**src/rtl/uart_hex_sender.sv**
```systemverilog
// Serial read-back transmitter: formats a 64-bit word (or the low 32 bits) as hex ASCII
// with separator and CR/LF, then sends it 8N1 on uart_tx.
module uart_hex_sender #(
  parameter int unsigned CLK_DIV = 434
) (
  input  logic        clk,
  input  logic        rst,
  input  logic        rdata_snd_start,
  input  logic [63:0] rdata_snd,
  input  logic        pc_print_sel,
  output logic        flushing_wq,
  output logic        snd_busy,
  output logic        snd_overrun,
  output logic        uart_tx
);

  localparam int unsigned CNT_W      = 16;
  localparam int unsigned IDX_W      = 5;
  localparam int unsigned BIT_W      = 3;
  localparam int unsigned LONG_LAST  = 18;
  localparam int unsigned SHORT_LAST = 9;

  localparam logic [CNT_W-1:0] BAUD_LAST = CNT_W'(CLK_DIV - 1);

  typedef enum logic [2:0] {
    IDLE,
    START,
    DATA,
    STOP,
    DONE
  } state_t;

  state_t             state;
  logic [63:0]        shadow;
  logic               mode;
  logic [IDX_W-1:0]   char_idx;
  logic [BIT_W-1:0]   bit_cnt;
  logic [CNT_W-1:0]   baud_cnt;

  logic [31:0]        hex_word;
  logic [2:0]         hex_pos;
  logic [3:0]         nibble;
  logic [7:0]         cur_char;
  logic [IDX_W-1:0]   last_char;
  logic               baud_tick;

  function automatic logic [7:0] hex_ascii(input logic [3:0] nib);
    return (nib < 4'd10) ? (8'h30 + 8'(nib)) : (8'h37 + 8'(nib));
  endfunction

  // Character currently on the wire, chosen from the char index and frame mode.
  always_comb begin
    hex_word = shadow[31:0];
    hex_pos  = 3'(char_idx);
    if (!mode && char_idx >= 5'd9) begin
      hex_word = shadow[63:32];
      hex_pos  = 3'(char_idx - 5'd9);
    end
    nibble   = 4'(hex_word >> {3'd7 - hex_pos, 2'b00});
    cur_char = hex_ascii(nibble);
    if (mode) begin
      if (char_idx == 5'd8) begin
        cur_char = 8'h0D;
      end else if (char_idx >= 5'd9) begin
        cur_char = 8'h0A;
      end
    end else begin
      if (char_idx == 5'd8) begin
        cur_char = 8'h20;
      end else if (char_idx == 5'd17) begin
        cur_char = 8'h0D;
      end else if (char_idx >= 5'd18) begin
        cur_char = 8'h0A;
      end
    end
  end

  assign last_char = mode ? IDX_W'(SHORT_LAST) : IDX_W'(LONG_LAST);
  assign baud_tick = (baud_cnt == BAUD_LAST);

  // Frame sequencer; every output is registered so uart_tx is glitch-free.
  always_ff @(posedge clk or posedge rst) begin
    if (rst) begin
      state       <= IDLE;
      shadow      <= '0;
      mode        <= 1'b0;
      char_idx    <= '0;
      bit_cnt     <= '0;
      baud_cnt    <= '0;
      uart_tx     <= 1'b1;
      snd_busy    <= 1'b0;
      flushing_wq <= 1'b0;
      snd_overrun <= 1'b0;
    end else begin
      flushing_wq <= 1'b0;
      snd_overrun <= rdata_snd_start && snd_busy;
      unique case (state)
        IDLE, DONE: begin
          if (rdata_snd_start) begin
            shadow   <= rdata_snd;
            mode     <= pc_print_sel;
            char_idx <= '0;
            bit_cnt  <= '0;
            baud_cnt <= '0;
            uart_tx  <= 1'b0;
            snd_busy <= 1'b1;
            state    <= START;
          end else begin
            state <= IDLE;
          end
        end
        START: begin
          if (baud_tick) begin
            baud_cnt <= '0;
            bit_cnt  <= '0;
            uart_tx  <= cur_char[0];
            state    <= DATA;
          end else begin
            baud_cnt <= baud_cnt + 16'd1;
          end
        end
        DATA: begin
          if (baud_tick) begin
            baud_cnt <= '0;
            if (bit_cnt == 3'd7) begin
              uart_tx <= 1'b1;
              state   <= STOP;
            end else begin
              bit_cnt <= bit_cnt + 3'd1;
              uart_tx <= cur_char[bit_cnt + 3'd1];
            end
          end else begin
            baud_cnt <= baud_cnt + 16'd1;
          end
        end
        STOP: begin
          if (baud_tick) begin
            baud_cnt <= '0;
            if (char_idx == last_char) begin
              snd_busy    <= 1'b0;
              flushing_wq <= 1'b1;
              state       <= DONE;
            end else begin
              char_idx <= char_idx + 5'd1;
              uart_tx  <= 1'b0;
              state    <= START;
            end
          end else begin
            baud_cnt <= baud_cnt + 16'd1;
          end
        end
        default: state <= IDLE;
      endcase
    end
  end

endmodule

```
**config.mk**
```make
export PLATFORM = asap7
export DESIGN_NAME = uart_hex_sender
export DESIGN_NICKNAME = d
export VERILOG_FILES = /design/src/rtl/uart_hex_sender.sv
export SDC_FILE = /design/constraint.sdc
export NUM_CORES = 1
export LEC_CHECK = 0
export BUFFER_PORTS_ARGS = -buffer_cell BUFx2_ASAP7_75t_R
export CAP_MARGIN = 0
export CORE_MARGIN = 0.5
export CORE_UTILIZATION = 44
export CORNER = TC
export CTS_BUF_LIST = BUFx4_ASAP7_75t_R BUFx8_ASAP7_75t_R BUFx16f_ASAP7_75t_R
export CTS_CLUSTER_SIZE = 28
export DETAILED_ROUTE_END_ITERATION = 10
export PLACE_DENSITY_LB_ADDON = 0.12
export SLEW_MARGIN = 10
export SYNTH_ARGS = -nofsm -noshare
export SYNTH_HDL_FRONTEND = slang
export SYNTH_SLANG_ARGS = --single-unit
```
**constraint.sdc**
```tcl
# times in ps, capacitances in fF
create_clock -name clk -period 405 [get_ports clk]
set_input_delay 40.5 -clock clk [delete_from_list [all_inputs] [get_ports clk]]
set_output_delay 40.5 -clock clk [all_outputs]
set_load 0.5 [all_outputs]
```
==> impl_metrics.json, run 1 <==
{
  "status": "complete, no violations",
  "peakVddDrop_uv": 2890,
  "synth_cells": 593,
  "drc": 0,
  "async_flop_share": 1.00,
  "p_leak_nw": 81.5,
  "crit_path_max_incr_delay_ps": 81,
  "cp_cell_sequence": "BUFx6f, NAND2x1, AOI211x1, BUFx3, XNOR2x2, OA21x2, AO22x2, AO21x1, OA211x2, OR4x1, AO21x2",
  "hold_viol": 0,
  "p_total_w": 0.00121,
  "multiInputGateArea_um2": 42.4,
  "regToRegSetupSlack_ps": 4,
  "place_inst": 851,
  "drv_slew": 0,
  "clockBufferDepth": 2,
  "first_iter_violations": 126,
  "start_kind": "flop",
  "power.density_nw_per_um2": 11600,
  "critPathKind": "reg -> reg",
  "rsz0062_at_grt": "true",
  "final_util": 0.559,
  "drive_gt1_frac": 0.427,
  "rr_endpoint": "uart_tx",
  "firstDrtPassIters": 4,
  "synth_xor_area_frac": 0.00574,
  "chipHeight_um": 14.8,
  "synth-simple-area-share": 0.226,
  "cts-htree-levels": 3,
  "cp.required_ps": 466,
  "antenna_left": 0,
  "area_growth_syn_to_layout_pct": 23.6,
  "synth_comb_area_leader": "compound AO/OA/AOI/OAI gates",
  "critPathArrivalTime_ps": 463,
  "r2r-start": "char_idx[0]",
  "io_buffer_count": 71,
  "yosysTopAreaCell": "DFFASRHQNx1",
  "crit_path_end_kind": "flop",
  "relSlewSlack": 0.375,
  "vias": 6475,
  "ys_dominant_reg_cell": "DFFASRHQNx1",
  "ys_ff_latch": 96,
  "track_usage": 0.103,
  "yosysSeqAreaShare": 0.434,
  "clk_pin_slew_worst_paths_ps": 30,
  "grt_pass1_wl_mm": 2.88,
  "routed_via_density": 6.88,
  "dp_hpwl_mm": 1.29,
  "final_nets": 904,
  "die-width_um": 14.8,
  "synth_area_per_cell_um2": 0.141,
  "wl_per_cell_um": 1.89,
  "slowest_stage": "DFFASRHQNx1",
  "finClkSkew_ps": 6.92,
  "gp_congestion": 0.565,
  "grt_pass1_vias": 6142,
  "cts_made_buffers": 9,
  "diodes": 0,
  "placed_cell_area_um2": 95.9,
  "yosys.area_share.adder": 0,
  "fillers": 1029,
  "grt_max_degree": 85,
  "r2r_cells": 11,
  "yosysWarnings": 1,
  "cts_tree": "built",
  "synth.top_cell.area_share": 0.434,
  "setup_viol": 0,
  "ys_types": 37,
  "dieArea_um2": 219,
  "instances_no_fill": 941,
  "wl_mm": 1.78,
  "worst_pin_slew_ps": 200,
  "final.min_clock_period_ps": 401,
  "drv_cap": 0,
  "cp_top_family": "compound AO/OA/AOI/OAI gates",
  "gr-total-overflow": 0,
  "fin_crit_sh": 0.991,
  "crit_buf_inv": 2,
  "rows": 50,
  "core_um2": 185,
  "ios": 72,
  "synth_compound_area_frac": 0.273,
  "cts_sinks": 96,
  "stdcell_area_um2": 104,
  "synth_area_leaders": "DFFASRHQNx1, OA21x2, NAND2x1, AO21x1, BUFx2",
  "start_util": 0.453,
  "hp-class": "in -> async",
  "netlist_area_um2": 83.8,
  "clk_latency_ps": 69,
  "clock.fmax_mhz": 2490,
  "cts-root-buf": "BUFx4",
  "ff_latch_area_um2": 36.4,
  "crit_fanout": 5
}
## cell usage after synthesis, types with 9 or more instances
master        n
OA21x2       93
AND3x1       20
AO21x1       42
OR3x1        15
OR2x2        18
DFFASRHQNx1  96
OR4x1        19
AND2x2       25
NAND2x1      79
BUFx2        31
OR5x1         9
NOR2x1       10
OA211x2      12
OAI21x1      18
INVx1        39
## cells by family after synthesis
logic type,after synthesis
compound gates,207
simple gates,207
flops,96
buf+inv,79
xor+xnor,3
other cells,1
## flip-flops by register name, summed over array words and instances, names as in the netlist
| signal | cells |
|---|---|
| flushing_wq | 1 |
| mode | 1 |
| shadow | 64 |
| snd_busy | 1 |
| snd_overrun | 1 |
| baud_cnt | 16 |
| bit_cnt | 3 |
| char_idx | 5 |
| state | 3 |
| uart_tx | 1 |
## power breakdown
part / leakage, nW / switching, W / internal [W] / total [W]
Sequential: 17.0 / 0.0000935 / 0.000417 / 0.000510
Combinational: 62.5 / 0.000247 / 0.000293 / 0.000540
Clock: 1.89 / 0.000100 / 0.0000558 / 0.000156
## through the flow
| stage | setup WS (ps) | setup TNS, ps | hold WS [ps] |
|---|---|---|---|
| finish | 3.60 | 0 | 3.37 |
| global route | -5.37 | -5.37 | 0.526 |
| CTS | 0.855 | 0 | 4.38 |
| detailed placement | 4.58 | 0 | 57.5 |
| global placement | 7.05 | 0 | 56.8 |
| floorplan | -1.96 | -1.96 | 46.3 |
## timing repair
item | 4_1_cts | 5_1_grt
hold buffers | 65 | 0
setup buffers | 0 | 9
endpoints found under the hold margin | 65 | 0
endpoints found under the setup margin | 1 | 1
pin swaps | 0 | 16
cloned | 0 | 0
resized for setup | 3 | 9
## per-layer routing
| layer | track usage | wire length [um] |
|---|---|---|
| M3 | 0.208 | 903 |
| M2 | 0.252 | 715 |
| M7 | 0 | 0 |
| M5 | 0.0240 | 41 |
| M4 | 0.0209 | 122 |
| M6 | 0 | 0 |
## worst max-delay path by stage
| stage | from | end | cells past startpoint |
|---|---|---|---|
| 2_1_floorplan | char_idx[2] | uart_tx | 12 |
| 3_3_place_gp | char_idx[0] | uart_tx | 11 |
| 3_5_place_dp | char_idx[0] | uart_tx | 11 |
| 4_1_cts | char_idx[0] | uart_tx | 10 |
| 5_1_grt | char_idx[0] | uart_tx | 12 |
| 6_report | char_idx[0] | uart_tx | 11 |
## final cells by class
cell class / instances / share of cell area
Timing Repair Buffer: 177 / 0.136
Clock inverter: 6 / 0.00690
Sequential cell: 96 / 0.351
Inverter: 39 / 0.0168
Tap cell: 100 / 0.0282
Clock buffer: 10 / 0.0106
Tie cell: 96 / 0.0406
Multi-Input combinational cell: 417 / 0.410
## cells in the final DEF (no fill, tap or decap), types with 2 or more instances in the layout
cell         netlist  layout
TIEHIx1            1      96
BUFx4              0       9
AND2x2            25      24
INVx2              0       2
BUFx3              3      31
DFFASRHQNx1       96      96
OAI22x1            2       2
AO21x1            42      41
OA211x2           12      12
OAI21x1           18      18
OR5x1              9       9
AND4x2             1       2
OR4x1             19      19
AOI221x1           2       2
AOI22x1            2       2
INVx5              0       2
OA22x2             4       4
AOI211x1           4       4
OA21x2            93      93
AND2x4             1       2
AO21x2             1       2
XNOR2x2            3       3
AO32x1             5       5
AND3x1            20      20
BUFx2             31     136
INVx1             39      38
OR2x2             18      18
OA31x2             3       3
AOI21x1            8       8
BUFx6f             4       7
NOR2x1            10      10
OR3x1             15      15
AO221x1            8       8
BUFx4f             2       2
NAND2x1           79      79
AND4x1             8       7
INVx3              0       2
Power figures use the tool's default switching activity.
==> run 2: changes to the inputs <==
--- a/config.mk
+++ b/config.mk
@@ -7,8 +7,10 @@
 export LEC_CHECK = 0
 export BUFFER_PORTS_ARGS = -buffer_cell BUFx2_ASAP7_75t_R
 export CAP_MARGIN = 0
+export CELL_PAD_IN_SITES_DETAIL_PLACEMENT = 0
+export CELL_PAD_IN_SITES_GLOBAL_PLACEMENT = 1
 export CORE_MARGIN = 0.5
-export CORE_UTILIZATION = 44
+export CORE_UTILIZATION = 43
 export CORNER = TC
 export CTS_BUF_LIST = BUFx4_ASAP7_75t_R BUFx8_ASAP7_75t_R BUFx16f_ASAP7_75t_R
 export CTS_CLUSTER_SIZE = 28
==> run 2 against run 1 <==
Fmax rose by 0.11%. Utilization fell by 1.7 points. Clock-buffer cell count did not move. Via count rose by 1.0%. Critical path depth did not move. Design area rose by 0.13%. Non-clock buffer count did not move. Sequential share of layout area barely moved. Global-route usage fell by 0.48 points. Combinational power barely moved. Clock skew fell by 1.9 ps. First-iteration DRC count fell by 5.6%. Largest power group unchanged. Highest routed layer unchanged.
==> impl_metrics.json, run 2 (synthesis results as in run 1) <==
{
  "status": "complete, no violations",
  "drive_gt1_frac": 0.427,
  "final_nets": 904,
  "drv_slew": 0,
  "rsz0062_at_grt": "true",
  "r2r_cells": 11,
  "r2r-start": "char_idx[0]",
  "worstHoldPathCells": 3,
  "chipHeight_um": 15.0,
  "clk_latency_ps": 67,
  "fin_crit_sh": 0.990,
  "most-common-layout-cells": "BUFx2, DFFASRHQNx1, TIEHIx1",
  "gr-total-overflow": 0,
  "drv_cap": 0,
  "cts_tree": "built",
  "final.min_clock_period_ps": 401,
  "wl_per_cell_um": 1.92,
  "rr_endpoint": "uart_tx",
  "clk_pin_slew_worst_paths_ps": 31,
  "first_iter_violations": 119,
  "dp_hpwl_mm": 1.32,
  "wl_mm": 1.81,
  "crit_path_max_incr_delay_ps": 86,
  "cts_sinks": 96,
  "stdcell_area_um2": 104,
  "firstDrtPassIters": 4,
  "hold_path_end": "shadow[0]",
  "core_um2": 191,
  "cp.required_ps": 471,
  "crit_path_end_kind": "flop",
  "p_leak_nw": 81.7,
  "critPathArrivalTime_ps": 467,
  "grt_pass1_vias": 6167,
  "routed_via_density": 6.94,
  "hp-class": "in -> reg",
  "whs_ps": 6.67,
  "p_total_w": 0.00121,
  "cp_cell_sequence": "AND4x2, OR4x1, BUFx3, NOR2x1, OR4x1, AO32x1, BUFx3, AND4x1, OA21x2, OR4x1, AO21x2",
  "largest_reg_flops": 64,
  "setup_viol": 0,
  "ios": 72,
  "crit_fanout": 6,
  "die-width_um": 15.0,
  "final_common_cell": "BUFx2",
  "hold_viol": 0,
  "min-delay-start": "rdata_snd[0]",
  "crit_buf_inv": 2,
  "relSlewSlack": 0.506,
  "track_usage": 0.0986,
  "finClkSkew_ps": 5.04,
  "dieArea_um2": 224,
  "clock.fmax_mhz": 2490,
  "cp_top_family": "simple AND/OR/NAND/NOR gates",
  "area_growth_syn_to_layout_pct": 23.7,
  "cts-htree-levels": 3,
  "start_kind": "flop",
  "crit_top_cell": "OR4x1",
  "regToRegSetupSlack_ps": 4,
  "antenna_left": 0,
  "start_util": 0.438,
  "peakVddDrop_uv": 3180,
  "diodes": 0,
  "cts-root-buf": "BUFx4",
  "crit_start": "char_idx[0]",
  "worst_pin_slew_ps": 158,
  "io_buffer_count": 71,
  "final_util": 0.543,
  "reg_top3": "shadow x64, baud_cnt x16, char_idx x5",
  "placed_cell_area_um2": 96.2,
  "clockBufferDepth": 2,
  "vias": 6541,
  "power.density_nw_per_um2": 11600,
  "top_register": "shadow",
  "grt_max_degree": 71,
  "rows": 51,
  "cts_made_buffers": 9,
  "critPathKind": "reg -> reg",
  "drc": 0,
  "grt_pass1_wl_mm": 2.88,
  "gp_congestion": 0.595,
  "slowest_stage": "DFFASRHQNx1"
}
run 2: cell types whose count changed in the layout (fill, tap and decap cells not counted), moves of 2 or more:
cell,previous run,this run
BUFx2,136,138
BUFx4f,2,0
BUFx6f,7,10
INVx5,2,0
INVx4,0,2
INVx3,2,4
INVx2,2,0
BUFx3,31,28
run 2: how the worst max path moves through the flow:
| stage | cells after the start | endpoint |
|---|---|---|
| final | 11 | uart_tx |
| after global routing | 11 | uart_tx |
| after CTS | 11 | uart_tx |
| after detailed placement | 11 | uart_tx |
| after global placement | 11 | uart_tx |
| after floorplan | 12 | uart_tx |
run 2: cell type report:
cell class / instances / area (um^2)
tap: 102 / 2.97
clock buffer: 10 / 1.09
multi-input combinational: 417 / 42.4
inverter: 39 / 1.74
fill: 1032 / 87.4
clock inverter: 6 / 0.714
sequential: 96 / 36.4
timing repair buffer: 177 / 14.2
tie: 96 / 4.20
run 2: what timing repair did:
| item | in CTS | in global routing |
|---|---|---|
| setup endpoints to repair | 0 | 1 |
| setup buffers | 0 | 7 |
| endpoints found under the hold margin | 70 | 0 |
| gates resized for setup | 0 | 8 |
| hold buffers | 66 | 0 |
run 2: through the flow:
stage	TNS [ps]	cells	worst slack (ps)
5_1_grt	-2.69	943	-2.69
3_5_place_dp	0	853	2.97
4_1_cts	0	935	1.10
6_report	0	943	4.04
2_1_floorplan	-1.96	688	-1.96
3_3_place_gp	0	853	10.7
run 2: power breakdown:
| group | total (W) | switching (W) | leakage (nW) | internal (W) |
|---|---|---|---|---|
| clock | 0.000156 | 0.000100 | 1.89 | 0.0000558 |
| sequential | 0.000511 | 0.0000940 | 17.0 | 0.000417 |
| combinational | 0.000539 | 0.000248 | 62.8 | 0.000291 |
run 2: tightest hold or removal path, stage by stage:
cell and delay (ps):
BUFx2 15, BUFx2 17, OA21x2 22
run 2: layer usage:
layer,vias up,wire [um],part of all wire,track usage
M1,2481,-,-,-
M2,3686,728,0.40,0.235
M3,319,915,0.51,0.200
M4,55,124,0.069,0.0199
M5,0,42,0.023,0.0271
M6,0,0,0,0
M7,-,0,0,0
==> run 3: changes to the inputs <==
--- a/config.mk
+++ b/config.mk
@@ -5,6 +5,7 @@
 export SDC_FILE = /design/constraint.sdc
 export NUM_CORES = 1
 export LEC_CHECK = 0
+export ABC_AREA = 1
 export BUFFER_PORTS_ARGS = -buffer_cell BUFx2_ASAP7_75t_R
 export CAP_MARGIN = 0
 export CELL_PAD_IN_SITES_DETAIL_PLACEMENT = 0
==> run 3 against run 2 <==
The run now ends with setup timing unresolved. Cell count up 5.8%. Sequential share of layout area down 0.67 points. Design area up 1.9%. Critical path depth up 6. Critical endpoint unchanged. Clock power about the same. Clock skew up 1.0 ps. Die area down 1.4%. Fmax down 1.2%. Synthesized area down 1.5%. Synthesized cell count up 3.2%. Worst setup slack worse by 4.7 ps. Wire length down 2.0%.
==> impl_metrics.json, run 3 <==
{
  "status": "finished, violations left",
  "violations": "setup timing",
  "clk_latency_ps": 70,
  "final_nets": 959,
  "first_iter_violations": 136,
  "crit_path_max_incr_delay_ps": 80,
  "crit_path_end_kind": "flop",
  "power.density_nw_per_um2": 9430,
  "hold_viol": 0,
  "rows": 51,
  "hp-class": "in -> reg",
  "relSlewSlack": 0.280,
  "worst_pin_slew_ps": 230,
  "whs_ps": 3.89,
  "core_um2": 190,
  "synth_area_per_cell_um2": 0.135,
  "grt_use_m3": 0.183,
  "area_growth_syn_to_layout_pct": 28.1,
  "wl_per_cell_um": 1.78,
  "final.min_clock_period_ps": 406,
  "clockBufferDepth": 2,
  "chipHeight_um": 14.9,
  "finClkSkew_ps": 6.05,
  "yosysMostFrequentCell": "NOR2x1",
  "ys_types": 35,
  "async_flop_share": 1.00,
  "firstDrtPassIters": 3,
  "largest_reg_flops": 64,
  "cts_sinks": 96,
  "ys_ff_latch": 96,
  "vias": 6378,
  "top_register": "shadow",
  "gr-total-overflow": 0,
  "gp_congestion": 0.557,
  "drive_gt1_frac": 0.300,
  "yosysTopAreaCell": "DFFASRHQNx1",
  "cts_made_buffers": 9,
  "diodes": 0,
  "clock.fmax_mhz": 2470,
  "crit_fanout": 8,
  "drc": 0,
  "grt_pass1_vias": 5903,
  "drv_slew": 0,
  "start_kind": "flop",
  "rsz0062_at_grt": "true",
  "m2_usage": 0.261,
  "netlist_area_um2": 82.5,
  "yosysSeqAreaShare": 0.441,
  "critPathKind": "reg -> reg",
  "routed_via_density": 6.39,
  "worst_slack_ps": -0.676,
  "cp.required_ps": 455,
  "start_util": 0.435,
  "antenna_left": 0,
  "die-width_um": 14.9,
  "final_common_cell": "BUFx2",
  "ys_dominant_reg_cell": "DFFASRHQNx1",
  "wl_mm": 1.77,
  "busiest_layer": "M2",
  "p_leak_nw": 80.4,
  "dp_hpwl_mm": 1.29,
  "io_buffer_count": 71,
  "critPathArrivalTime_ps": 456,
  "clk_pin_slew_worst_paths_ps": 31,
  "setup_viol": 1,
  "dieArea_um2": 221,
  "track_usage": 0.0987,
  "ios": 72,
  "yosysWarnings": 1,
  "reg_top3": "shadow x64, baud_cnt x16, char_idx x5",
  "synthTopCellsByCount": "NOR2x1, DFFASRHQNx1, AO21x1, INVx1, OAI21x1",
  "final_util": 0.557,
  "grt_max_degree": 90,
  "synth.top_cell.area_share": 0.441,
  "drv_cap": 0,
  "cts-root-buf": "BUFx4",
  "grtUsagem4": 0.0182,
  "grt_pass1_wl_mm": 2.86,
  "most-common-layout-cells": "BUFx2, NOR2x1, DFFASRHQNx1, TIEHIx1, AO21x1",
  "peakVddDrop_uv": 3950,
  "synth_area_leaders": "DFFASRHQNx1, NOR2x1, AO21x1, OAI21x1, AOI21x1",
  "slowest_stage": "DFFASRHQNx1",
  "cp_cell_sequence": "BUFx6f, NAND2x2, OAI21x1, OR3x1, NAND2x2, BUFx6f, INVx8, AOI21x1, OAI21x1, NAND2x2, INVx4, NAND2x2, AND2x4, OAI21x1, NAND2x1, OAI21x1, AOI21x1",
  "cts_tree": "built",
  "cts-htree-levels": 3,
  "fin_crit_sh": 1.00,
  "synth_cells": 612
}
run 3: cell count changes after synthesis, sizes merged, moves of 15 or more:
| cell | delta |
|---|---|
| AO21 | +43 |
| AOI21 | +22 |
| BUF | -15 |
| INV | +45 |
| NAND2 | -38 |
| NOR2 | +102 |
| OA21 | -81 |
| OAI21 | +22 |
| OR4 | -15 |
run 3: area by class of cell:
class                      instances  area [um^2]
clock buffer                       9        0.919
clock inverter                     7         1.08
fill                            1069         83.9
inverter                          84         3.94
multi-input combinational        407         40.4
sequential                        96         36.4
tap                              102         2.97
tie                               96         4.20
timing repair buffer             196         15.7
timing repair inverter             1       0.0729
run 3: where the power goes:
group          leakage [nW]  internal, W  switching [W]
Sequential             17.1     0.000309      0.0000432
Clock                  1.85    0.0000502       0.000106
Combinational          61.5     0.000226       0.000261
Total                  80.4     0.000586       0.000411
run 3: path summary, 6_finish.rpt:
check,from,end,slack (ps),cells after the start
worst min register to register,snd_busy,snd_overrun,62,1
worst max register to register,char_idx[4],uart_tx,-0.7,17
worst min-delay path,rdata_snd[24],shadow[24],4,3
min in group asynchronous,rst,shadow[52],7,3
max in group asynchronous,rst,shadow[31],275,4
worst max-delay path,char_idx[4],uart_tx,-0.7,17
run 3: timing repair:
item / CTS / global route
hold endpoints to repair: 83 / 11
pin swaps: 19 / 26
setup endpoints to repair: 1 / 2
cloned: 3 / 0
gates resized for setup: 9 / 0
setup buffers: 9 / 2
hold buffers: 67 / 11
run 3: layer usage:
| metal | wire length, um | vias up | part of all wire |
|---|---|---|---|
| M1 | - | 2467 | - |
| M2 | 790 | 3551 | 0.45 |
| M3 | 824 | 316 | 0.46 |
| M4 | 118 | 44 | 0.067 |
| M5 | 39 | 0 | 0.022 |
| M6 | 0 | 0 | 0 |
| M7 | 0 | - | 0 |
run 3: through the flow:
stage	worst slack (ps)	TNS, ps	cell area, um^2	instances	power (W)
after CTS	-1.37	-1.37	105	985	0.000995
final	-0.676	-0.676	106	998	0.000996
after global routing	-16.2	-16.2	106	998	0.00103
after detailed placement	-7.76	-7.76	96.3	890	0.000820
after floorplan	-16.7	-16.7	86.7	707	0.000749
after global placement	-0.431	-0.431	96.3	890	0.000814
run 3: cell families after synthesis:
| kind of cell | count (synthesis) | synth area share |
|---|---|---|
| AOI/OAI and AO/OA | 196 | 0.249 |
| xor gates and xnor gates | 6 | 0.0118 |
| buffers and inverters | 109 | 0.0701 |
| DFF | 96 | 0.441 |
| other | 1 | 0.000530 |
| and+or+nand+nor | 204 | 0.228 |
run 3: worst max-delay path, delay by kind of cell (launching register included):
kind	cells	cell delay [ps]
compound gates	6	87
flops	1	80
simple gates	7	145
buf+inv	4	70
